**src/rtl/ex_mem_stage_pkg.sv**
```systemverilog
// ex_mem_stage_pkg
//   Shared definitions for the execute stage and its EX/MEM register:
//   default widths, ALU operation encodings and the multiply-sequencing
//   FSM state type.
package ex_mem_stage_pkg;

  localparam int DATA_W_DEF     = 32;
  localparam int REG_ADDR_W_DEF = 5;

  localparam logic [2:0] ALU_ADD = 3'b000;
  localparam logic [2:0] ALU_SUB = 3'b001;
  localparam logic [2:0] ALU_AND = 3'b010;
  localparam logic [2:0] ALU_OR  = 3'b011;
  localparam logic [2:0] ALU_SLT = 3'b100;
  localparam logic [2:0] ALU_NOR = 3'b101;
  localparam logic [2:0] ALU_SLL = 3'b110;
  localparam logic [2:0] ALU_MUL = 3'b111;

  typedef enum logic [1:0] {
    IDLE = 2'd0,
    BUSY = 2'd1,
    DONE = 2'd2
  } state_t;

endpackage

```
**src/rtl/ex_mem_stage_mul_iter.sv**
```systemverilog
// ex_mem_stage_mul_iter
//   Iterative shift-add multiplier: one partial product per clock,
//   DATA_W steps. Produces the low DATA_W bits of the unsigned product.
// Ports:
//   clk, rst       clock, asynchronous active-high reset
//   start          load operands, clear accumulator and step counter
//   abort          cancel an operation in progress (wins over start)
//   multiplicand   operand A, sampled on start
//   multiplier     operand B, sampled on start
//   busy           steps remain to be executed
//   done           the final step executes at the coming edge; product is
//                  valid in the cycle after done
//   product        accumulator contents
module ex_mem_stage_mul_iter #(
  parameter int DATA_W = 32
) (
  input  logic              clk,
  input  logic              rst,
  input  logic              start,
  input  logic              abort,
  input  logic [DATA_W-1:0] multiplicand,
  input  logic [DATA_W-1:0] multiplier,
  output logic              busy,
  output logic              done,
  output logic [DATA_W-1:0] product
);

  localparam int CNT_W = $clog2(DATA_W + 1);
  localparam logic [CNT_W-1:0] LAST_STEP = CNT_W'(DATA_W - 1);

  logic [DATA_W-1:0] mcand_reg;
  logic [DATA_W-1:0] mplier_reg;
  logic [DATA_W-1:0] acc_reg;
  logic [CNT_W-1:0]  count_reg;
  logic              busy_reg;

  always_ff @(posedge clk or posedge rst) begin
    if (rst) begin
      mcand_reg  <= '0;
      mplier_reg <= '0;
      acc_reg    <= '0;
      count_reg  <= '0;
      busy_reg   <= 1'b0;
    end else if (abort) begin
      count_reg <= '0;
      busy_reg  <= 1'b0;
    end else if (start) begin
      mcand_reg  <= multiplicand;
      mplier_reg <= multiplier;
      acc_reg    <= '0;
      count_reg  <= '0;
      busy_reg   <= 1'b1;
    end else if (busy_reg) begin
      // Bits shifted past the MSB of the multiplicand only affect the
      // discarded high half of the product.
      if (mplier_reg[0]) begin
        acc_reg <= acc_reg + mcand_reg;
      end
      mcand_reg  <= mcand_reg << 1;
      mplier_reg <= mplier_reg >> 1;
      count_reg  <= count_reg + 1'b1;
      if (count_reg == LAST_STEP) begin
        busy_reg <= 1'b0;
      end
    end
  end

  assign busy    = busy_reg;
  assign done    = busy_reg && (count_reg == LAST_STEP);
  assign product = acc_reg;

endmodule

```
**src/rtl/ex_mem_stage.sv**
```systemverilog
// ex_mem_stage
//   Execute stage plus EX/MEM pipeline register. Computes the ALU result,
//   destination register and branch target/taken from ID/EX contents and
//   registers them for MEM. MUL runs on an iterative multiplier; while it
//   runs, stall holds ID/EX and the output register carries bubbles.
// Optional build macro:
//   EX_OVF_TRAP_EN  adds registered output ovf (signed add/sub overflow)
//                   and suppresses RegWrite for the overflowing op.
// Ports:
//   clk, rst, flush                      clock, async reset, squash
//   in_instr_bits_15_11 / _20_16         rd / rt specifiers
//   in_extended_bits                     sign-extended immediate
//   in_read_data1 / in_read_data2        rs / rt operands
//   in_new_pc_value                      PC+4
//   in_RegDst .. in_Branch, in_load_mode control from ID/EX
//   in_ALUOp                             operation select
//   stall                                hold ID/EX
//   alu_result, write_data, dest_reg,
//   branch_target, branch_taken,
//   RegWrite, MemWrite, MemRead,
//   MemToReg, load_mode                  EX/MEM register contents
module ex_mem_stage
  import ex_mem_stage_pkg::*;
#(
  parameter int DATA_W     = DATA_W_DEF,
  parameter int REG_ADDR_W = REG_ADDR_W_DEF
) (
  input  logic                  clk,
  input  logic                  rst,
  input  logic                  flush,
  input  logic [REG_ADDR_W-1:0] in_instr_bits_15_11,
  input  logic [REG_ADDR_W-1:0] in_instr_bits_20_16,
  input  logic [DATA_W-1:0]     in_extended_bits,
  input  logic [DATA_W-1:0]     in_read_data1,
  input  logic [DATA_W-1:0]     in_read_data2,
  input  logic [DATA_W-1:0]     in_new_pc_value,
  input  logic                  in_RegDst,
  input  logic                  in_RegWrite,
  input  logic                  in_ALUSrc,
  input  logic                  in_MemWrite,
  input  logic                  in_MemRead,
  input  logic                  in_MemToReg,
  input  logic                  in_Branch,
  input  logic [1:0]            in_load_mode,
  input  logic [2:0]            in_ALUOp,
  output logic                  stall,
  output logic [DATA_W-1:0]     alu_result,
  output logic [DATA_W-1:0]     write_data,
  output logic [REG_ADDR_W-1:0] dest_reg,
  output logic [DATA_W-1:0]     branch_target,
  output logic                  branch_taken,
  output logic                  RegWrite,
  output logic                  MemWrite,
  output logic                  MemRead,
  output logic                  MemToReg,
`ifdef EX_OVF_TRAP_EN
  output logic                  ovf,
`endif
  output logic [1:0]            load_mode
);

  logic [DATA_W-1:0]     op_b;
  logic [DATA_W-1:0]     alu_value;
  logic [DATA_W-1:0]     target_value;
  logic [REG_ADDR_W-1:0] dest_value;
  logic                  reg_write_value;

  logic [DATA_W-1:0]     product;
  logic                  mul_start;
  logic                  mul_busy;
  logic                  mul_done;

  state_t                state_reg;
  state_t                state_next;
  logic                  commit_alu;
  logic                  commit_mul;

  assign op_b         = in_ALUSrc ? in_extended_bits : in_read_data2;
  assign dest_value   = in_RegDst ? in_instr_bits_15_11 : in_instr_bits_20_16;
  assign target_value = in_new_pc_value + {in_extended_bits[DATA_W-3:0], 2'b00};

  always_comb begin
    alu_value = '0;
    case (in_ALUOp)
      ALU_ADD: alu_value = in_read_data1 + op_b;
      ALU_SUB: alu_value = in_read_data1 - op_b;
      ALU_AND: alu_value = in_read_data1 & op_b;
      ALU_OR:  alu_value = in_read_data1 | op_b;
      ALU_SLT: alu_value = {{(DATA_W-1){1'b0}},
                            ($signed(in_read_data1) < $signed(op_b))};
      ALU_NOR: alu_value = ~(in_read_data1 | op_b);
      ALU_SLL: alu_value = op_b << in_extended_bits[10:6];
      // Product comes from the multiplier, not from this path.
      ALU_MUL: alu_value = '0;
      default: alu_value = '0;
    endcase
  end

`ifdef EX_OVF_TRAP_EN
  logic ovf_value;

  // Signed overflow: operands (B inverted for sub) share a sign that
  // differs from the result's sign.
  always_comb begin
    ovf_value = 1'b0;
    if (in_ALUOp == ALU_ADD) begin
      ovf_value = (in_read_data1[DATA_W-1] == op_b[DATA_W-1]) &&
                  (alu_value[DATA_W-1] != in_read_data1[DATA_W-1]);
    end else if (in_ALUOp == ALU_SUB) begin
      ovf_value = (in_read_data1[DATA_W-1] != op_b[DATA_W-1]) &&
                  (alu_value[DATA_W-1] != in_read_data1[DATA_W-1]);
    end
  end

  assign reg_write_value = in_RegWrite & ~ovf_value;
`else
  assign reg_write_value = in_RegWrite;
`endif

  ex_mem_stage_mul_iter #(
    .DATA_W(DATA_W)
  ) u_mul_iter (
    .clk          (clk),
    .rst          (rst),
    .start        (mul_start),
    .abort        (flush),
    .multiplicand (in_read_data1),
    .multiplier   (op_b),
    .busy         (mul_busy),
    .done         (mul_done),
    .product      (product)
  );

  always_ff @(posedge clk or posedge rst) begin
    if (rst) begin
      state_reg <= IDLE;
    end else begin
      state_reg <= state_next;
    end
  end

  // Sequencing: stall is raised combinationally in the accepting IDLE
  // cycle and throughout BUSY, so ID/EX holds the mul until DONE commits.
  always_comb begin
    state_next = state_reg;
    stall      = 1'b0;
    mul_start  = 1'b0;
    commit_alu = 1'b0;
    commit_mul = 1'b0;
    case (state_reg)
      IDLE: begin
        if (flush) begin
          state_next = IDLE;
        end else if (in_ALUOp == ALU_MUL) begin
          state_next = BUSY;
          stall      = 1'b1;
          mul_start  = 1'b1;
        end else begin
          commit_alu = 1'b1;
        end
      end
      BUSY: begin
        stall = 1'b1;
        if (flush) begin
          state_next = IDLE;
        end else if (mul_done) begin
          state_next = DONE;
        end else if (!mul_busy) begin
          // Multiplier lost its operation; recover rather than hang.
          state_next = IDLE;
        end
      end
      DONE: begin
        state_next = IDLE;
        commit_mul = !flush;
      end
      default: state_next = IDLE;
    endcase
  end

  // EX/MEM register. Any cycle without a commit is a bubble: control
  // fields clear, data fields keep their previous contents.
  always_ff @(posedge clk or posedge rst) begin
    if (rst) begin
      alu_result    <= '0;
      write_data    <= '0;
      dest_reg      <= '0;
      branch_target <= '0;
      branch_taken  <= 1'b0;
      RegWrite      <= 1'b0;
      MemWrite      <= 1'b0;
      MemRead       <= 1'b0;
      MemToReg      <= 1'b0;
      load_mode     <= '0;
    end else begin
      branch_taken <= 1'b0;
      RegWrite     <= 1'b0;
      MemWrite     <= 1'b0;
      MemRead      <= 1'b0;
      MemToReg     <= 1'b0;
      load_mode    <= '0;
      if (commit_alu || commit_mul) begin
        alu_result    <= commit_mul ? product : alu_value;
        write_data    <= in_read_data2;
        dest_reg      <= dest_value;
        branch_target <= target_value;
        branch_taken  <= commit_alu && in_Branch && (alu_value == '0);
        RegWrite      <= reg_write_value;
        MemWrite      <= in_MemWrite;
        MemRead       <= in_MemRead;
        MemToReg      <= in_MemToReg;
        load_mode     <= in_load_mode;
      end
    end
  end

`ifdef EX_OVF_TRAP_EN
  always_ff @(posedge clk or posedge rst) begin
    if (rst) begin
      ovf <= 1'b0;
    end else begin
      ovf <= commit_alu && ovf_value;
    end
  end
`endif

endmodule

```
**config.mk**
```make
export PLATFORM = asap7
export DESIGN_NAME = ex_mem_stage
export DESIGN_NICKNAME = d
export VERILOG_FILES = /design/src/rtl/ex_mem_stage_pkg.sv /design/src/rtl/ex_mem_stage_mul_iter.sv /design/src/rtl/ex_mem_stage.sv
export SDC_FILE = /design/constraint.sdc
export NUM_CORES = 1
export LEC_CHECK = 0
export ABC_AREA = 1
export BUFFER_PORTS_ARGS = -buffer_cell BUFx2_ASAP7_75t_R
export CAP_MARGIN = 10
export CORE_MARGIN = 1
export CORE_UTILIZATION = 30
export CORNER = TC
export DETAILED_ROUTE_END_ITERATION = 8
export GPL_TIMING_DRIVEN = 0
export HOLD_SLACK_MARGIN = 6.0
export SLEW_MARGIN = 20
export SYNTH_ARGS = -nofsm -noshare
export SYNTH_HDL_FRONTEND = slang
export SYNTH_SLANG_ARGS = --single-unit
```
**constraint.sdc**
```tcl
# times in ps, capacitances in fF
create_clock -name clk -period 711 [get_ports clk]
set_clock_uncertainty 20 [all_clocks]
set_input_delay 35.55 -clock clk [delete_from_list [all_inputs] [get_ports clk]]
set_output_delay 35.55 -clock clk [all_outputs]
set_load 1 [all_outputs]
```
**asap7_excerpts/config.mk**
```make
# Excerpt of asap7/config.mk
# The design's config.mk overrides what is set with ?=.
export DONT_USE_CELLS          = *x1p*_ASAP7* *xp*_ASAP7*
export DONT_USE_CELLS          += SDF* ICG*
export IO_PLACER_H             ?= M4
export IO_PLACER_V             ?= M5
export MIN_ROUTING_LAYER       ?= M2
export MIN_CLK_ROUTING_LAYER   ?= M4
export MAX_ROUTING_LAYER       ?= M7
```
**asap7_excerpts/tech.lef**
```lef
# Excerpt of asap7/lef/asap7_tech_1x_201209.lef
LAYER M2
  TYPE ROUTING ;
  DIRECTION HORIZONTAL ;
  WIDTH 0.018 ;
  PITCH 0.045 0.036 ;
END M2
LAYER M3
  TYPE ROUTING ;
  DIRECTION VERTICAL ;
  PITCH 0.036 ;
  WIDTH 0.018 ;
END M3
LAYER M4
  TYPE ROUTING ;
  DIRECTION HORIZONTAL ;
  PITCH 0.048 ;
  WIDTH 0.024 ;
END M4
LAYER M5
  TYPE ROUTING ;
  DIRECTION VERTICAL ;
  PITCH 0.048 ;
  WIDTH 0.024 ;
END M5
LAYER M6
  TYPE ROUTING ;
  DIRECTION HORIZONTAL ;
  PITCH 0.064 ;
  WIDTH 0.032 ;
END M6
LAYER M7
  TYPE ROUTING ;
  DIRECTION VERTICAL ;
  PITCH 0.064 ;
  WIDTH 0.032 ;
  TYPE ROUTING ;
  DIRECTION VERTICAL ;
END M7
# Excerpt of asap7/lef/asap7sc7p5t_28_R_1x_220121a.lef
SITE asap7sc7p5t
  CLASS CORE ;
  SIZE 0.054 BY 0.270 ;
END asap7sc7p5t
```
**asap7_excerpts/setRC.tcl**
```tcl
# Excerpt of asap7/setRC.tcl
# Resistance in kohm and capacitance in fF, per um of wire. Final timing uses extracted values instead.
set_layer_rc -layer M2 -resistance 4.62311E-02 -capacitance 1.84542E-01
set_layer_rc -layer M3 -resistance 3.63251E-02 -capacitance 1.53955E-01
set_layer_rc -layer M4 -resistance 2.03083E-02 -capacitance 1.89434E-01
set_layer_rc -layer M5 -resistance 1.93005E-02 -capacitance 1.71593E-01
set_layer_rc -layer M6 -resistance 1.18619E-02 -capacitance 1.76146E-01
set_layer_rc -layer M7 -resistance 1.25311E-02 -capacitance 1.47030E-01
set_wire_rc -signal -resistance 3.23151E-02 -capacitance 1.73323E-01
set_wire_rc -clock -resistance 5.13971E-02 -capacitance 1.44549E-01
```
**asap7_excerpts/cells.lib**
```liberty
/* An excerpt, not the whole library; the values are those that the flow read. It holds, for a
   selection of cell families, the type with the most instances after synthesis of run 1. Some cells
   of the worst setup path after synthesis of run 1 are included. Delay tables are given for some
   arcs of that path, cut to the rows and columns near its slews and loads. Further tables are
   examples, with their first few index points only. All files have the units and conditions of the
   first. Everything else is left out. */
/* asap7/lib/NLDM/asap7sc7p5t_AO_RVT_TT_nldm_211120.lib.gz */
library (asap7sc7p5t_AO_RVT_TT_nldm_211120) {
  delay_model : table_lookup;
  capacitive_load_unit (1,ff);
  leakage_power_unit : "1pW";
  time_unit : "1ps";
  voltage_unit : "1V";
  nom_temperature : 25;
  nom_voltage : 0.7;
  operating_conditions (PVT_0P7V_25C) {
    process : 1;
    temperature : 25;
    voltage : 0.7;
  }
  power_lut_template (power_template_7x7_x1) {
    variable_1 : input_transition_time;
    variable_2 : total_output_net_capacitance;
  }
  cell (AO21x1_ASAP7_75t_R) {
    area : 0.08748;
    leakage_power () {
      value : 121.333;
    }
    pin (Y) {
      direction : output;
      function : "(A1 * A2) + (B)";
      internal_power () {
        related_pin : "B";
        when : "(!A1 * !A2)";
        rise_power (power_template_7x7_x1) {
          index_1 ("5, 10, 20");
          index_2 ("0.72, 1.44, 2.88");
          values ( \
            "0.101072, 0.105126, 0.108445", \
            "0.096912, 0.100737, 0.104178", \
            "0.092836, 0.0960597, 0.100402" \
          );
        }
      }
    }
    pin (A1) {
      direction : input;
      capacitance : 0.556025;
    }
    pin (A2) {
      direction : input;
      capacitance : 0.57002;
    }
    pin (B) {
      direction : input;
      capacitance : 0.570737;
    }
  }
}
/* asap7/lib/NLDM/asap7sc7p5t_INVBUF_RVT_TT_nldm_220122.lib.gz */
library (asap7sc7p5t_INVBUF_RVT_TT_nldm_211120) {
  lu_table_template (delay_template_7x7_x1) {
    variable_1 : input_net_transition;
    variable_2 : total_output_net_capacitance;
  }
  cell (INVx1_ASAP7_75t_R) {
    area : 0.04374;
    leakage_power () {
      value : 51.1588;
    }
    pin (Y) {
      direction : output;
      function : "!A";
      timing () {
        related_pin : "A";
        timing_sense : negative_unate;
        timing_type : combinational;
        cell_fall (delay_template_7x7_x1) {
          index_1 ("20, 40, 80");
          index_2 ("0.72, 1.44, 2.88");
          values ( \
            "10.1061, 13.3743, 18.4017", \
            "13.269, 17.8226, 24.5832", \
            "17.3575, 23.7179, 33.1966" \
          );
        }
      }
    }
    pin (A) {
      direction : input;
      capacitance : 0.619928;
    }
  }
}
/* asap7/lib/NLDM/asap7sc7p5t_OA_RVT_TT_nldm_211120.lib.gz */
library (asap7sc7p5t_OA_RVT_TT_nldm_211120) {
  lu_table_template (delay_template_7x7_x1) {
    variable_1 : input_net_transition;
    variable_2 : total_output_net_capacitance;
  }
  cell (OAI21x1_ASAP7_75t_R) {
    area : 0.11664;
    leakage_power () {
      value : 140.085;
    }
    pin (Y) {
      direction : output;
      function : "(!A1 * !A2) + (!B)";
      timing () {
        related_pin : "A2";
        timing_sense : negative_unate;
        timing_type : combinational;
        cell_fall (delay_template_7x7_x1) {
          index_1 ("20, 40");
          index_2 ("1.44, 2.88, 5.76");
          values ( \
            "13.4981, 17.8524, 26.0543", \
            "16.9359, 21.9755, 30.9006" \
          );
        }
      }
    }
    pin (A1) {
      direction : input;
      capacitance : 1.1124;
    }
    pin (A2) {
      direction : input;
      capacitance : 0.952497;
    }
    pin (B) {
      direction : input;
      capacitance : 1.25069;
    }
  }
}
/* asap7/lib/NLDM/asap7sc7p5t_SIMPLE_RVT_TT_nldm_211120.lib.gz */
library (asap7sc7p5t_SIMPLE_RVT_TT_nldm_211120) {
  lu_table_template (delay_template_7x7_x1) {
    variable_1 : input_net_transition;
    variable_2 : total_output_net_capacitance;
  }
  power_lut_template (power_template_7x7_x1) {
    variable_1 : input_transition_time;
    variable_2 : total_output_net_capacitance;
  }
  cell (NAND2x1_ASAP7_75t_R) {
    area : 0.08748;
    leakage_power () {
      value : 91.2355;
    }
    pin (Y) {
      direction : output;
      function : "(!A) + (!B)";
      timing () {
        related_pin : "A";
        timing_sense : negative_unate;
        timing_type : combinational;
        cell_fall (delay_template_7x7_x1) {
          index_1 ("10, 20, 40");
          index_2 ("2.88, 5.76");
          values ( \
            "15.108, 23.3538", \
            "17.5877, 25.8649", \
            "21.5071, 30.6774" \
          );
        }
      }
      internal_power () {
        related_pin : "B";
        rise_power (power_template_7x7_x1) {
          index_1 ("5, 10, 20");
          index_2 ("0.72, 1.44");
          values ( \
            "0.193895, 0.201608", \
            "0.186267, 0.19231", \
            "0.178721, 0.183319" \
          );
        }
      }
    }
    pin (A) {
      direction : input;
      capacitance : 0.990183;
    }
    pin (B) {
      direction : input;
      capacitance : 0.990331;
    }
  }
  cell (NOR2x1_ASAP7_75t_R) {
    area : 0.08748;
    leakage_power () {
      value : 82.0628;
    }
    pin (Y) {
      direction : output;
      function : "(!A * !B)";
    }
    pin (A) {
      direction : input;
      capacitance : 1.00136;
    }
    pin (B) {
      direction : input;
      capacitance : 1.01718;
    }
  }
  cell (NOR3x1_ASAP7_75t_R) {
    area : 0.16038;
    pin (Y) {
      direction : output;
      function : "(!A * !B * !C)";
      timing () {
        related_pin : "A";
        timing_sense : negative_unate;
        timing_type : combinational;
        cell_fall (delay_template_7x7_x1) {
          index_1 ("10, 20, 40");
          index_2 ("0.72, 1.44");
          values ( \
            "10.2442, 12.7289", \
            "13.0715, 16.1143", \
            "17.0193, 21.0426" \
          );
        }
      }
    }
    pin (A) {
      direction : input;
      capacitance : 1.31584;
    }
    pin (B) {
      direction : input;
      capacitance : 1.27821;
    }
    pin (C) {
      direction : input;
      capacitance : 1.2352;
    }
  }
}
```
The excerpt's cells in the synthesized netlist of run 1
{"lib_cell": "INVx1", "n": 467, "total_area_um2": 20.427}
{"lib_cell": "NAND2x1", "n": 363, "total_area_um2": 31.755}
{"lib_cell": "AO21x1", "n": 344, "total_area_um2": 30.093}
{"lib_cell": "NOR2x1", "n": 343, "total_area_um2": 30.006}
{"lib_cell": "OAI21x1", "n": 232, "total_area_um2": 27.060}
{"lib_cell": "NOR3x1", "n": 10, "total_area_um2": 1.604}
{"lib_cell": "other types (35)", "n": 1278, "total_area_um2": 200.927}
{"lib_cell": "all cells", "n": 3037, "total_area_um2": 341.872}

Cell delays on the worst setup path before layout of run 1
OpenSTA, ideal clock, no wires.
{"block": "synth_launch", "path_type": "input port to flip-flop", "input_arrival_ps": 35.6}
{"lib_cell": "BUFx2", "arc": "A to Y", "edges": "fall to fall", "in_slew_ps": 0.0, "load_fF": 7.72, "arc_delay_ps": 28.4, "out_arrival_ps": 63.9}
{"lib_cell": "NAND2x1", "arc": "A to Y", "edges": "fall to rise", "in_slew_ps": 30.0, "load_fF": 5.02, "arc_delay_ps": 36.9, "out_arrival_ps": 100.8}
{"lib_cell": "INVx1", "arc": "A to Y", "edges": "rise to fall", "in_slew_ps": 52.8, "load_fF": 0.95, "arc_delay_ps": 16.2, "out_arrival_ps": 117.1}
{"lib_cell": "OAI21x1", "arc": "A2 to Y", "edges": "fall to rise", "in_slew_ps": 18.1, "load_fF": 0.99, "arc_delay_ps": 14.8, "out_arrival_ps": 131.9}
{"lib_cell": "NAND2x1", "arc": "A to Y", "edges": "rise to fall", "in_slew_ps": 17.8, "load_fF": 5.14, "arc_delay_ps": 23.5, "out_arrival_ps": 155.4}
{"lib_cell": "NAND2x1", "arc": "A to Y", "edges": "fall to rise", "in_slew_ps": 38.1, "load_fF": 3.27, "arc_delay_ps": 33.0, "out_arrival_ps": 188.4}
{"lib_cell": "INVx2", "arc": "A to Y", "edges": "rise to fall", "in_slew_ps": 40.0, "load_fF": 1.95, "arc_delay_ps": 14.3, "out_arrival_ps": 202.7}
{"lib_cell": "NAND2x1", "arc": "B to Y", "edges": "fall to rise", "in_slew_ps": 15.5, "load_fF": 1.73, "arc_delay_ps": 16.4, "out_arrival_ps": 219.1}
{"lib_cell": "INVx1", "arc": "A to Y", "edges": "rise to fall", "in_slew_ps": 26.4, "load_fF": 0.96, "arc_delay_ps": 12.4, "out_arrival_ps": 231.4}
{"lib_cell": "AOI21x1", "arc": "A2 to Y", "edges": "fall to rise", "in_slew_ps": 13.1, "load_fF": 1.90, "arc_delay_ps": 17.1, "out_arrival_ps": 248.6}
{"lib_cell": "OAI21x1", "arc": "A2 to Y", "edges": "rise to fall", "in_slew_ps": 24.7, "load_fF": 2.48, "arc_delay_ps": 17.6, "out_arrival_ps": 266.1}
{"lib_cell": "AOI21x1", "arc": "A2 to Y", "edges": "fall to rise", "in_slew_ps": 23.4, "load_fF": 1.92, "arc_delay_ps": 19.8, "out_arrival_ps": 285.9}
{"lib_cell": "[... 8 more ...]"}
{"lib_cell": "OAI21x1", "arc": "A2 to Y", "edges": "fall to rise", "in_slew_ps": 13.6, "load_fF": 1.50, "arc_delay_ps": 15.7, "out_arrival_ps": 428.4}
{"lib_cell": "NOR2x1", "arc": "B to Y", "edges": "rise to fall", "in_slew_ps": 24.1, "load_fF": 0.99, "arc_delay_ps": 13.7, "out_arrival_ps": 442.1}
{"lib_cell": "NAND2x1", "arc": "B to Y", "edges": "fall to rise", "in_slew_ps": 15.3, "load_fF": 1.02, "arc_delay_ps": 13.2, "out_arrival_ps": 455.3}
{"lib_cell": "NOR2x1", "arc": "B to Y", "edges": "rise to fall", "in_slew_ps": 18.3, "load_fF": 0.99, "arc_delay_ps": 12.4, "out_arrival_ps": 467.7}
{"lib_cell": "NAND2x1", "arc": "B to Y", "edges": "fall to rise", "in_slew_ps": 16.3, "load_fF": 1.32, "arc_delay_ps": 14.9, "out_arrival_ps": 482.5}
{"lib_cell": "NOR3x1", "arc": "A to Y", "edges": "rise to fall", "in_slew_ps": 20.2, "load_fF": 0.95, "arc_delay_ps": 14.1, "out_arrival_ps": 496.6}
{"lib_cell": "NAND2x1", "arc": "A to Y", "edges": "fall to rise", "in_slew_ps": 19.2, "load_fF": 1.02, "arc_delay_ps": 16.7, "out_arrival_ps": 513.3}
{"lib_cell": "NOR2x1", "arc": "B to Y", "edges": "rise to fall", "in_slew_ps": 17.8, "load_fF": 0.95, "arc_delay_ps": 12.1, "out_arrival_ps": 525.4}
{"lib_cell": "NAND2x1", "arc": "A to Y", "edges": "fall to rise", "in_slew_ps": 13.7, "load_fF": 0.96, "arc_delay_ps": 14.5, "out_arrival_ps": 539.9}
{"lib_cell": "NOR2x1", "arc": "A to Y", "edges": "rise to fall", "in_slew_ps": 16.3, "load_fF": 0.99, "arc_delay_ps": 13.5, "out_arrival_ps": 553.4}
{"lib_cell": "NAND2x1", "arc": "B to Y", "edges": "fall to rise", "in_slew_ps": 13.9, "load_fF": 1.02, "arc_delay_ps": 12.7, "out_arrival_ps": 566.1}
{"lib_cell": "NOR2x1", "arc": "B to Y", "edges": "rise to fall", "in_slew_ps": 16.8, "load_fF": 0.56, "arc_delay_ps": 10.2, "out_arrival_ps": 576.3}
{"block": "synth_path_end", "arrival_time_ps": 576.3, "required_time_ps": 682.4, "slack_ps": 106.1}

==> results of run 1 <==
[worst max-delay path, delay by kind of cell]
| family | cells | cell delay (ps) |
|---|---|---|
| adder cells (fa/ha/maj) | 1 | 19 |
| buffers and inverters | 4 | 106 |
| AND/OR/NAND/NOR | 17 | 346 |
| AO/OA/AOI/OAI | 9 | 196 |
[cells by family (layout without fill, tap and decap cells)]
kind of cell | count (synthesis) | in the layout
adder cells (fa/ha/maj) | 16 | 16
XOR/XNOR | 101 | 101
flip-flops | 213 | 213
other | 1 | 213
AND/OR/NAND/NOR | 1076 | 1076
buffers and inverters | 597 | 1147
AO/OA/AOI/OAI | 1033 | 1033
[synthesized netlist by cell type (all sizes together), types with 22 or more instances]
cell         n
AO22        22
AND3        56
NOR2       359
XNOR2       23
AOI21      224
OAI21      232
AO21       344
NAND2      390
XOR2        78
AND2       200
NAND3       26
INV        478
AO221       26
BUF        119
DFFASRHQN  213
OA21       106
AO32        24
[per-layer routing]
layer	vias to the layer above	wire [um]	track usage [%]
M7	-	4	0
M6	2	0	0
M5	4	286	1.734
M4	220	1275	2.922
M3	2014	5505	21.58
M2	16830	4414	25.11
M1	11140	-	-
[cell type report]
cell class | count | area, um^2 | share of cell area [%]
inverter | 478 | 21.16 | 5.215
clock buffer | 23 | 5.293 | 1.305
tap | 311 | 9.069 | 2.235
clock inverter | 2 | 0.2333 | 0.05750
buffer | 119 | 9.929 | 2.447
sequential | 213 | 80.74 | 19.90
multi-input combinational | 2226 | 230.0 | 56.70
tie | 213 | 9.317 | 2.296
timing repair buffer | 525 | 39.91 | 9.836
[stage by stage]
stage	cell area (um^2)	utilization, %	total power, mW	hold slack [ps]
after floorplan	351.1	-	1.426	22.36
after global placement	378.7	33.57	1.610	36.66
after detailed placement	380.8	33.76	1.617	37.82
after CTS	405.5	35.95	1.937	6.026
after global routing	405.7	35.96	2.010	7.964
final	405.7	35.96	1.937	10.34
[worst paths after layout]
| kind | cells after the start | endpoint |
|---|---|---|
| worst max-delay path | 31 | branch_taken |
| worst min-delay path | 5 | u_mul_iter.mcand_reg[9] |
| worst max register to register | 20 | u_mul_iter.product[31] |
| worst min register to register | 1 | branch_target[24] |
| max in group asynchronous | 10 | u_mul_iter.mplier_reg[0] |
| min in group asynchronous | 7 | alu_result[22] |
[timing repair]
| item | CTS | global route |
|---|---|---|
| endpoints found under the hold margin | 203 | 0 |
| setup buffers | 0 | 2 |
| setup endpoints to repair | 0 | 1 |
| hold buffers | 263 | 0 |
[power by group through the flow]
stage | Clock (mW) | Sequential, mW | Combinational [mW]
3_5_place_dp | 0 | 0.533 | 1.08
4_1_cts | 0.292 | 0.527 | 1.12
3_3_place_gp | 0 | 0.536 | 1.07
6_report | 0.289 | 0.526 | 1.12
2_1_floorplan | 0 | 0.526 | 0.900
5_1_grt | 0.303 | 0.532 | 1.17
==> summary.txt, run 1 <==
Status
  – Status: finished clean

Logic synthesis
  – Post-synthesis sequential element count: between 200 and 250
  – Number of different library cells in the post-synthesis netlist: slightly above 40
  – Most used flip-flop cell after synthesis: DFFASRHQNx1_ASAP7_75t_R
  – Average cell area after synthesis: around 0.11 um^2
  – Library cell occupying the most area in the post-synthesis netlist: DFFASRHQNx1_ASAP7_75t_R
  – Main combinational cell family by area after synthesis: compound AO/OA/AOI/OAI gates
  – Yosys warning count: 1
  – Synth area leaders: DFFASRHQNx1_ASAP7_75t_R, NAND2x1_ASAP7_75t_R, AO21x1_ASAP7_75t_R
  – Xor/xnor cell area share of the yosys netlist: 4.751%
  – Fraction of registers with async set or reset after synthesis: between 90% and 100%
  – Post-synthesis adder-cell area fraction: less than 1%
  – Part of the Yosys area used for sequential elements: a little under a quarter
  – Fraction of the mapped netlist area in compound gates: 32.75%
  – Post-synth top area share: 23.62%
  – Simple-gate share of the synthesized area: 29.04%
  – Combined area of all synthesized cells: roughly 340 um^2
  – Gate count after technology mapping: slightly above 3000

Pwr
  – Switching share of power: 42.24%
  – Clock network power share: 14.9%
  – Peak supply drop: 2.130 mV
  – Power density relative to cell area: approximately 4800 nW/um^2
  – Combinational fraction of design power: ~58%
  – Lkg Pwr: just under 300 nW
  – Net switching power: 818.1 uW
  – Design internal power: between 1 and 1.5 mW
  – Proportion of power drawn by flip-flops and latches: between 20% and 30%

Global routing
  – First-pass GRT wire length: approximately 16 mm
  – Overall fraction of global-route tracks in use: about a tenth
  – Number of global-route vias before repair: around 26000
  – Total global routing overflow: 0
  – Pin count of the biggest net entering global routing: between 40 and 50

Clock network
  – Clk root buf: BUFx8_ASAP7_75t_R
  – Clk sink count: 213
  – Number of buffers created by CTS: 15
  – # resized after CTS: 0
  – Buffers from clock root to sink, at most: 3
  – Clock H-tree levels: 1
  – Clock tree from TritonCTS: built
  – Clock-pin slew on the worst setup and hold paths: about 18 ps
  – Clock latency at the later pin of the worst-skew pair: roughly 90 ps

Placed design
  – Post-placement cell count: between 3000 and 4000
  – Count of buffers inserted at the top-level ports: between 200 and 300
  – Pre-CTS setup slack: -55.08 ps
  – Detailed-placement wirelength estimate: approximately 9.6 mm
  – Placer Congestion: about 0.65

STA
  – Number of endpoints with negative hold slack in the final report: 0
  – Final TNS setup: 0 ps
  – Highest clock rate: roughly 1500 MHz
  – RSZ-0062 raised after global routing: no
  – Worst slew margin relative to its limit: between 50% and 60%
  – Max-slew violation count: 0
  – Tcrit/Tclk final: 93.18%
  – Post-route minimum period: 662.5 ps
  – Count of final setup violators: 0
  – Slew of the pin with the lowest slew margin: between 100 and 150 ps
  – Post-route worst setup slack: slightly below 50 ps

Finish
  – Net total in the final layout: around 4000
  – Most used cells in the layout excluding fill and tap cells: BUFx2_ASAP7_75t_R, INVx1_ASAP7_75t_R, NAND2x1_ASAP7_75t_R, AO21x1_ASAP7_75t_R, NOR2x1_ASAP7_75t_R
  – Share of post-route cells with drive strength above 1: 30.90%
  – Number of diodes added for antenna fixing: 0
  – Non-filler instance count after layout: 4110
  – Commonest non-fill, non-tap cell in the layout: BUFx2_ASAP7_75t_R
  – Fill cell instance count of the final layout: ~5700
  – Synth-to-layout area growth: 18.67%

Die
  – Initial Util: between 30% and 40%
  – Die Footprint: ~1300 um^2
  – Width of the chip: 35.76 um
  – Number of top-level pins: ~260
  – Die height: 35.76 um
  – Area of the core region: around 1100 um^2
  – Num rows: 124

Worst setup path
  – Critical path type: input pin to register
  – Cell with the biggest individual delay on the critical path: OR2x2_ASAP7_75t_R
  – Critical path startpoint category: input pin
  – Critical Path Sink Type: register
  – Worst Setup SP: in_ALUSrc
  – Crit-path max FO: 10
  – Worst-case register-to-register setup slack: 173 ps
  – Worst path max stage delay: approximately 44 ps
  – Critical path data arrival time: slightly above 700 ps
  – Critical path data required time: 769 ps
  – R2r startpoint: u_mul_iter.mcand_reg[0]

Route
  – Antenna-violating nets left: 0
  – First-pass iteration count of the detailed router: 4
  – Starting DRT DRC Count: between 400 and 500
  – Sum of routed wire length over all layers: ~11 mm
  – DRC errors left: 0
  – Wire length per cell: roughly 2.8 um
  – Routed via count: roughly 30000
  – Via-per-instance ratio: roughly 7.3

Min path
  – Start point of the worst hold path: in_read_data1[9]
  – HP Class: input pin to register

Flow run
  – Maximum Capacitance Violations: 0
Note: power is estimated with default switching activity, not from simulation.
==> run 2, diff against run 1 <==
--- a/config.mk
+++ b/config.mk
@@ -14,6 +14,7 @@
 export DETAILED_ROUTE_END_ITERATION = 8
 export GPL_TIMING_DRIVEN = 0
 export HOLD_SLACK_MARGIN = 6.0
+export PLACE_DENSITY = 0.45
 export SLEW_MARGIN = 20
 export SYNTH_ARGS = -nofsm -noshare
 export SYNTH_HDL_FRONTEND = slang
==> run 2 against run 1 <==
Compared with the run above:
- clock-buffer cell count did not move
- fmax decreased by 1.5%
- cell count grew 0.95%
- critical path depth is 2 higher
- sequential share of layout area is 0.17 points lower
- worst hold slack better by 3.2 ps
- non-clock buffer count increased by 36
- flip-flop and latch count stayed put
- worst setup slack worse by 10 ps
- die area did not move
- clock power increased by 6.9%
- first-iteration DRC count up 3.9%
==> summary.txt, run 2 (synthesis gave the netlist of run 1 again) <==
Worst setup path
  – Number of cells on the worst reg-to-reg path: 20 (unchanged)
  – Cell type group with the largest total delay on the critical path: simple AND/OR/NAND/NOR gates
  – Cell with the biggest individual delay on the critical path: AOI21x1_ASAP7_75t_R
  – Cell count along the critical path: 33 (+6.5%)
  – R2r startpoint: u_mul_iter.mcand_reg[0]
  – Critical path type: input pin to register
  – Critical path buffer and inverter count: 7 (+3)
  – Critical path data arrival time: 732 ps (+11 ps)
  – Worst-case register-to-register setup slack: 167 ps (-6 ps)
  – RR Endpoint: u_mul_iter.product[31]
  – Cell repeated most along the worst path: NOR2x1_ASAP7_75t_R
  – Worst path max stage delay: 42 ps (-2 ps)
  – Critical path startpoint category: input pin
  – Worst Setup SP: in_ALUSrc
  – Crit-path max FO: 10 (unchanged)
  – Critical path data required time: 770 ps (about the same)
  – Critical Path Sink Type: register

STA
  – Count of final setup violators: 0 (unchanged)
  – Number of endpoints with negative hold slack in the final report: 0 (unchanged)
  – Max-slew violation count: 0 (unchanged)
  – Worst slew margin relative to its limit: 61.27% (+3.9 points)
  – Slew of the pin with the lowest slew margin: 123.9 ps (-12.47 ps)
  – Post-route worst setup slack: 38.50 ps (-9.961 ps)
  – Post-route minimum period: 672.5 ps (+9.961 ps)
  – Tcrit/Tclk final: 94.58% (+1.4 points)
  – Highest clock rate: 1487 MHz (-1.5%)
  – RSZ-0062 raised after global routing: no
  – Final TNS setup: 0 ps (unchanged)

Flow run
  – Maximum Capacitance Violations: 0 (unchanged)

Die
  – Area of the core region: 1128 um^2 (unchanged)
  – Die height: 35.76 um (unchanged)
  – Initial Util: 30.30% (unchanged)
  – Width of the chip: 35.76 um (unchanged)
  – Num rows: 124 (unchanged)
  – Die Footprint: 1279 um^2 (unchanged)
  – Number of top-level pins: 262 (unchanged)

Min path
  – HP Class: input pin to register
  – Hold Path Cell Cnt: 5 (unchanged)
  – Worst Hold Endpoint: u_mul_iter.mcand_reg[0]
  – Start point of the worst hold path: in_read_data1[0]

Route
  – DRC errors left: 0 (unchanged)
  – First-pass iteration count of the detailed router: 4 (unchanged)
  – Starting DRT DRC Count: 474 (+3.9%)
  – M2 wire length: 5.107 mm (+16%)
  – Antenna-violating nets left: 0 (unchanged)
  – Routed via count: 29800 (-1.3%)
  – Wire length per cell: 3.008 um (+7.6%)
  – Routed wl M3: 6.042 mm (+9.8%)
  – Via-per-instance ratio: 7.183 (-2.3%)
  – M4 wire length: 1.014 mm (-20%)
  – Sum of routed wire length over all layers: 12.48 mm (+8.7%)

Global routing
  – Overall fraction of global-route tracks in use: 11.53% (+0.95 points)
  – Pin count of the biggest net entering global routing: 47 (+12%)
  – First-pass GRT wire length: 17.42 mm (+6.6%)
  – Total global routing overflow: 0 (unchanged)
  – Number of global-route vias before repair: 26410 (+0.65%)

Finish
  – Multi-input gate area in the final layout: 230.1 um^2 (about the same)
  – Most used cells in the layout excluding fill and tap cells: BUFx2_ASAP7_75t_R, INVx1_ASAP7_75t_R, NAND2x1_ASAP7_75t_R, AO21x1_ASAP7_75t_R, NOR2x1_ASAP7_75t_R
  – Net total in the final layout: 3987 (+0.94%)
  – Share of post-route cells with drive strength above 1: 31.63% (+0.73 points)
  – Commonest non-fill, non-tap cell in the layout: BUFx2_ASAP7_75t_R
  – Synth-to-layout area growth: 19.70%
  – Number of diodes added for antenna fixing: 0 (unchanged)
  – Fill cell instance count of the final layout: 6233 (+9.4%)
  – Sequential Area: 80.74 um^2 (unchanged)

Clock network
  – Clock latency at the later pin of the worst-skew pair: 91 ps (+2 ps)
  – Clk root buf: BUFx8_ASAP7_75t_R
  – Clock tree from TritonCTS: built
  – Number of buffers created by CTS: 16 (+1)
  – Clock-pin slew on the worst setup and hold paths: 18 ps (about the same)
  – Clk sink count: 213 (unchanged)
  – Buffers from clock root to sink, at most: 3 (unchanged)
  – Clock H-tree levels: 1 (unchanged)

Status
  – Status: finished clean

Pwr
  – Peak supply drop: 2.187 mV (+2.7%)
  – Power Total: 1.968 mW (+1.6%)
  – Lkg Pwr: 292.2 nW (+1.4%)
  – Power density relative to cell area: 4809 nW/um^2 (+0.72%)

Placed design
  – Detailed-placement wirelength estimate: 10.46 mm (+8.6%)
  – Count of buffers inserted at the top-level ports: 254 (unchanged)
  – Placer Congestion: 0.6215 (-4.8%)
  – Pre-CTS setup slack: -83.28 ps (-28.20 ps)
## run 2: area by class of cell
| class | instances | share of cell area (%) |
|---|---|---|
| Clock inverter | 5 | 0.1140 |
| Inverter | 478 | 5.170 |
| Multi-Input combinational cell | 2226 | 56.23 |
| Timing Repair Buffer | 561 | 10.48 |
| Tie cell | 213 | 2.277 |
| Sequential cell | 213 | 19.73 |
| Buffer | 119 | 2.426 |
| Tap cell | 311 | 2.216 |
| Clock buffer | 23 | 1.357 |
## run 2: worst max path at each step
stage                                  to  slack (ps)
global route                 branch_taken           4
CTS                          branch_taken          12
detailed placement           branch_taken         -83
global placement    u_mul_iter.product[7]        -237
finish                       branch_taken          39
floorplan                         MemRead          71
## run 2: stage by stage
step | hold WS [ps] | instance area [um^2] | util [%] | std cells
3_3_place_gp | 36.98 | 378.7 | 33.57 | 3814
4_1_cts | 6.161 | 408.2 | 36.18 | 4138
6_report | 13.53 | 409.2 | 36.27 | 4149
3_5_place_dp | 30.72 | 381.0 | 33.78 | 3820
5_1_grt | 8.707 | 409.2 | 36.27 | 4149
2_1_floorplan | 22.36 | 351.1 | - | 3249
## run 2: where the power goes
group          leakage, nW  total, mW  internal [mW]  switching [mW]
combinational          247       1.13          0.521           0.611
sequential            36.1      0.527          0.449          0.0778
clock                 9.02      0.309          0.164           0.144
total                  292       1.97           1.13           0.834
## run 2: repair_timing
item	in CTS	in global routing
setup buffers	0	11
endpoints found under the hold margin	225	0
endpoints found under the setup margin	0	1
hold buffers	290	0
gates resized for setup	0	1
## run 2: per-layer routing
metal  global-route usage, %  share of wire (%)  vias to the layer above
M7                         0                  0                        -
M6                         0             0.0080                        0
M5                     1.984                2.5                        2
M4                     3.081                8.1                      205
M3                     23.62                 48                     1410
M2                     27.28                 41                    16970
M1                         -                  -                    11210
## run 2: worst reg2reg max path, stage delays in order, from the launching register on
cell	delay [ps]
DFFASRHQNx1_ASAP7_75t_R	55
INVx1_ASAP7_75t_R	20
NAND2x1_ASAP7_75t_R	28
FAx1_ASAP7_75t_R	41
FAx1_ASAP7_75t_R	36
INVx1_ASAP7_75t_R	20
NAND2x1_ASAP7_75t_R	21
NAND2x1_ASAP7_75t_R	13
NAND2x1_ASAP7_75t_R	18
OAI21x1_ASAP7_75t_R	19
AO21x1_ASAP7_75t_R	35
AOI21x1_ASAP7_75t_R	16
INVx1_ASAP7_75t_R	19
AND2x2_ASAP7_75t_R	28
NOR2x1_ASAP7_75t_R	16
NOR2x1_ASAP7_75t_R	24
AND2x2_ASAP7_75t_R	28
OAI21x1_ASAP7_75t_R	14
OAI21x1_ASAP7_75t_R	16
AND2x2_ASAP7_75t_R	24
OAI21x1_ASAP7_75t_R	12
==> run 3, diff against run 2 <==
--- a/config.mk
+++ b/config.mk
@@ -14,6 +14,7 @@
 export DETAILED_ROUTE_END_ITERATION = 8
 export GPL_TIMING_DRIVEN = 0
 export HOLD_SLACK_MARGIN = 6.0
+export MAX_ROUTING_LAYER = M5
 export PLACE_DENSITY = 0.45
 export SLEW_MARGIN = 20
 export SYNTH_ARGS = -nofsm -noshare
==> constraint.sdc (replaced) <==
# times in ps, capacitances in fF
create_clock -name clk -period 711 [get_ports clk]
set_clock_uncertainty 20 [all_clocks]
set_input_delay 213.3 -clock clk [delete_from_list [all_inputs] [get_ports clk]]
set_output_delay 213.3 -clock clk [all_outputs]
set_load 1 [all_outputs]
==> run 3 against run 2 <==
Compared with the run above:
- the flow now finishes with violations (setup timing)
- via count shrank 2.3%
- sequential power is essentially flat
- critical endpoint unchanged
- register-to-register slack gained 4 ps
- largest power group unchanged
- cell count shrank 5.1%
- flip-flop and latch count is the same
- highest routed layer is now M5
==> summary.txt, run 3 (synthesis gave the netlist of run 1 again) <==
Status
  – Status: finished with violations
  – Violations in the final reports: setup timing

Worst setup path
  – Critical path data required time: 770 ps (about the same)
  – Worst path max stage delay: 33 ps (-10 ps)
  – Critical path startpoint category: input pin
  – Critical path data arrival time: 838 ps (+106 ps)
  – Critical path type: input pin to register
  – Crit-path max FO: 10 (unchanged)
  – Critical Path Sink Type: register
  – Cell with the biggest individual delay on the critical path: AND3x1_ASAP7_75t_R
  – Cell repeated most along the worst path: NAND2x1_ASAP7_75t_R

Finish
  – Sequential Area: 80.74 um^2 (unchanged)
  – Non-filler instance count after layout: 3937 (-5.1%)
  – Multi-input gate area in the final layout: 233.1 um^2 (+1.3%)
  – Number of diodes added for antenna fixing: 0 (unchanged)
  – Commonest non-fill, non-tap cell in the layout: INVx1_ASAP7_75t_R
  – Most used cells in the layout excluding fill and tap cells: INVx1_ASAP7_75t_R, BUFx2_ASAP7_75t_R, AO21x1_ASAP7_75t_R, NOR2x1_ASAP7_75t_R, NAND2x1_ASAP7_75t_R
  – Net total in the final layout: 3776 (-5.3%)
  – Post-route standard cell area excluding fillers: 399.1 um^2 (-2.5%)
  – Fill cell instance count of the final layout: 6185 (-0.77%)
  – Synth-to-layout area growth: 16.75%
  – Share of post-route cells with drive strength above 1: 29.12% (-2.5 points)

STA
  – RSZ-0062 raised after global routing: yes
  – Count of final setup violators: 1 (+1)
  – Final TNS setup: -67.97 ps (-67.97 ps)
  – Max-slew violation count: 0 (unchanged)
  – Post-route worst setup slack: -67.97 ps (-106.5 ps)
  – Tcrit/Tclk final: 109.6% (+15 points)
  – Number of endpoints with negative hold slack in the final report: 0 (unchanged)
  – Highest clock rate: 1284 MHz (-14%)
  – Worst slew margin relative to its limit: 38.52% (-23 points)
  – Post-route minimum period: 779.0 ps (+106.5 ps)
  – Slew of the pin with the lowest slew margin: 196.7 ps (+72.80 ps)

Clock network
  – Number of buffers created by CTS: 16 (unchanged)
  – Clock tree from TritonCTS: built
  – Clock latency at the later pin of the worst-skew pair: 93 ps (about the same)
  – Buffers from clock root to sink, at most: 3 (unchanged)
  – Clk root buf: BUFx8_ASAP7_75t_R
  – Clock H-tree levels: 1 (unchanged)
  – Clk sink count: 213 (unchanged)
  – Number of hold buffers added after cts: 0 (-100%)
  – Clock-pin slew on the worst setup and hold paths: 16 ps (about the same)

Die
  – Die Footprint: 1279 um^2 (unchanged)
  – Num rows: 124 (unchanged)
  – Width of the chip: 35.76 um (unchanged)
  – Number of top-level pins: 262 (unchanged)
  – Area of the core region: 1128 um^2 (unchanged)
  – Die height: 35.76 um (unchanged)
  – Initial Util: 30.30% (unchanged)

Placed design
  – Placer Congestion: 0.6885 (+11%)
  – Area after detailed placement: 380.6 um^2 (-0.13%)
  – Detailed-placement wirelength estimate: 10.43 mm (-0.31%)
  – Post-placement cell count: 3817 (-0.079%)
  – Count of buffers inserted at the top-level ports: 254 (unchanged)

Pwr
  – Lkg Pwr: 286.1 nW (-2.1%)
  – Peak supply drop: 1.918 mV (-12%)
  – Power Total: 1.973 mW (+0.26%)
  – Power density relative to cell area: 4943 nW/um^2 (+2.8%)

Flow run
  – Maximum Capacitance Violations: 0 (unchanged)

Route
  – Wire length per cell: 3.195 um (+6.2%)
  – DRC errors left: 0 (unchanged)
  – Routed via count: 29110 (-2.3%)
  – Starting DRT DRC Count: 500 (+5.5%)
  – M2 wire length: 5.146 mm (+0.76%)
  – M4 wire length: 1.138 mm (+12%)
  – Via-per-instance ratio: 7.393 (+2.9%)
  – First-pass iteration count of the detailed router: 6 (+2)
  – Antenna-violating nets left: 0 (unchanged)
  – Routed wl M3: 5.991 mm (-0.84%)
  – Sum of routed wire length over all layers: 12.58 mm (+0.78%)

Min path
  – HP Class: register to register

Global routing
  – Total global routing overflow: 0 (unchanged)
  – Overall fraction of global-route tracks in use: 15.11% (+3.6 points)
  – First-pass GRT wire length: 17.39 mm (-0.20%)
  – Pin count of the biggest net entering global routing: 67 (+43%)
  – Number of global-route vias before repair: 25340 (-4.0%)
==> run 3: cell count changes in the layout (fill, tap and decap cells not counted), moves of 8 or more <==
cell,change
BUFx3_ASAP7_75t_R,+70
NAND2x1_ASAP7_75t_R,-32
NOR2x2_ASAP7_75t_R,+11
INVx1_ASAP7_75t_R,-8
NAND2x2_ASAP7_75t_R,+32
BUFx2_ASAP7_75t_R,-296
NOR2x1_ASAP7_75t_R,-11
==> run 3: area by class of cell <==
class / instances / share of cell area (%)
multi-input cells: 2226 / 58.39
flip-flops and latches: 213 / 20.23
repair buffers: 350 / 7.192
inverters: 478 / 5.362
plain buffers: 118 / 2.601
tie cells: 213 / 2.334
well taps: 311 / 2.272
clock buffers: 23 / 1.509
clock inverters: 4 / 0.09132
repair inverters: 1 / 0.01826
==> run 3: metrics by stage <==
step | setup WS, ps | utilization, % | hold slack, ps
after floorplan | -44.57 | - | 34.76
after global placement | -247.5 | 33.61 | 37.06
after detailed placement | -245.7 | 33.73 | 37.09
after CTS | -61.78 | 35.29 | 36.82
after global routing | -88.18 | 35.38 | 39.14
final | -67.97 | 35.38 | 36.45
==> run 3: worst paths after layout <==
check | cells past startpoint | endpoint | start | slack (ps)
worst max-delay path | 32 | branch_taken | in_ALUSrc | -68
worst min-delay path | 1 | branch_target[2] | branch_target[2] | 36
worst max register to register | 20 | u_mul_iter.product[31] | u_mul_iter.mcand_reg[0] | 171
worst min register to register | 1 | branch_target[2] | branch_target[2] | 36
max in group asynchronous | 3 | u_mul_iter.mcand_reg[4] | rst | 386
min in group asynchronous | 2 | write_data[19] | rst | 123
==> run 3: repair_timing <==
action                                 in CTS  in global routing
pin swaps                                  71                 24
setup endpoints to repair                   2                  2
endpoints found under the hold margin       0                  0
gates resized for setup                    69                  4
gates cloned                                3                  0
setup buffers                              82                  9
==> run 3: critical path, delay by kind of cell <==
family	cells	cell delay, ps
adder cells (fa/ha/maj)	1	19
AO/OA/AOI/OAI	9	178
buffers and inverters	5	103
AND/OR/NAND/NOR	17	307
==> run 3: power by group <==
| group | internal [mW] | leakage, nW | switching [mW] |
|---|---|---|---|
| sequential | 0.449 | 36.1 | 0.0777 |
| combinational | 0.511 | 240 | 0.614 |
| clock | 0.179 | 9.71 | 0.142 |
==> run 3: layer usage <==
metal / vias up / part of all wire, % / track usage (%)
M1: 10790 / - / -
M2: 16690 / 41 / 27.20
M3: 1413 / 48 / 23.44
M4: 213 / 9.0 / 4.055
M5: 0 / 2.4 / 1.765
M6: 0 / 0 / -
M7: - / 0 / -
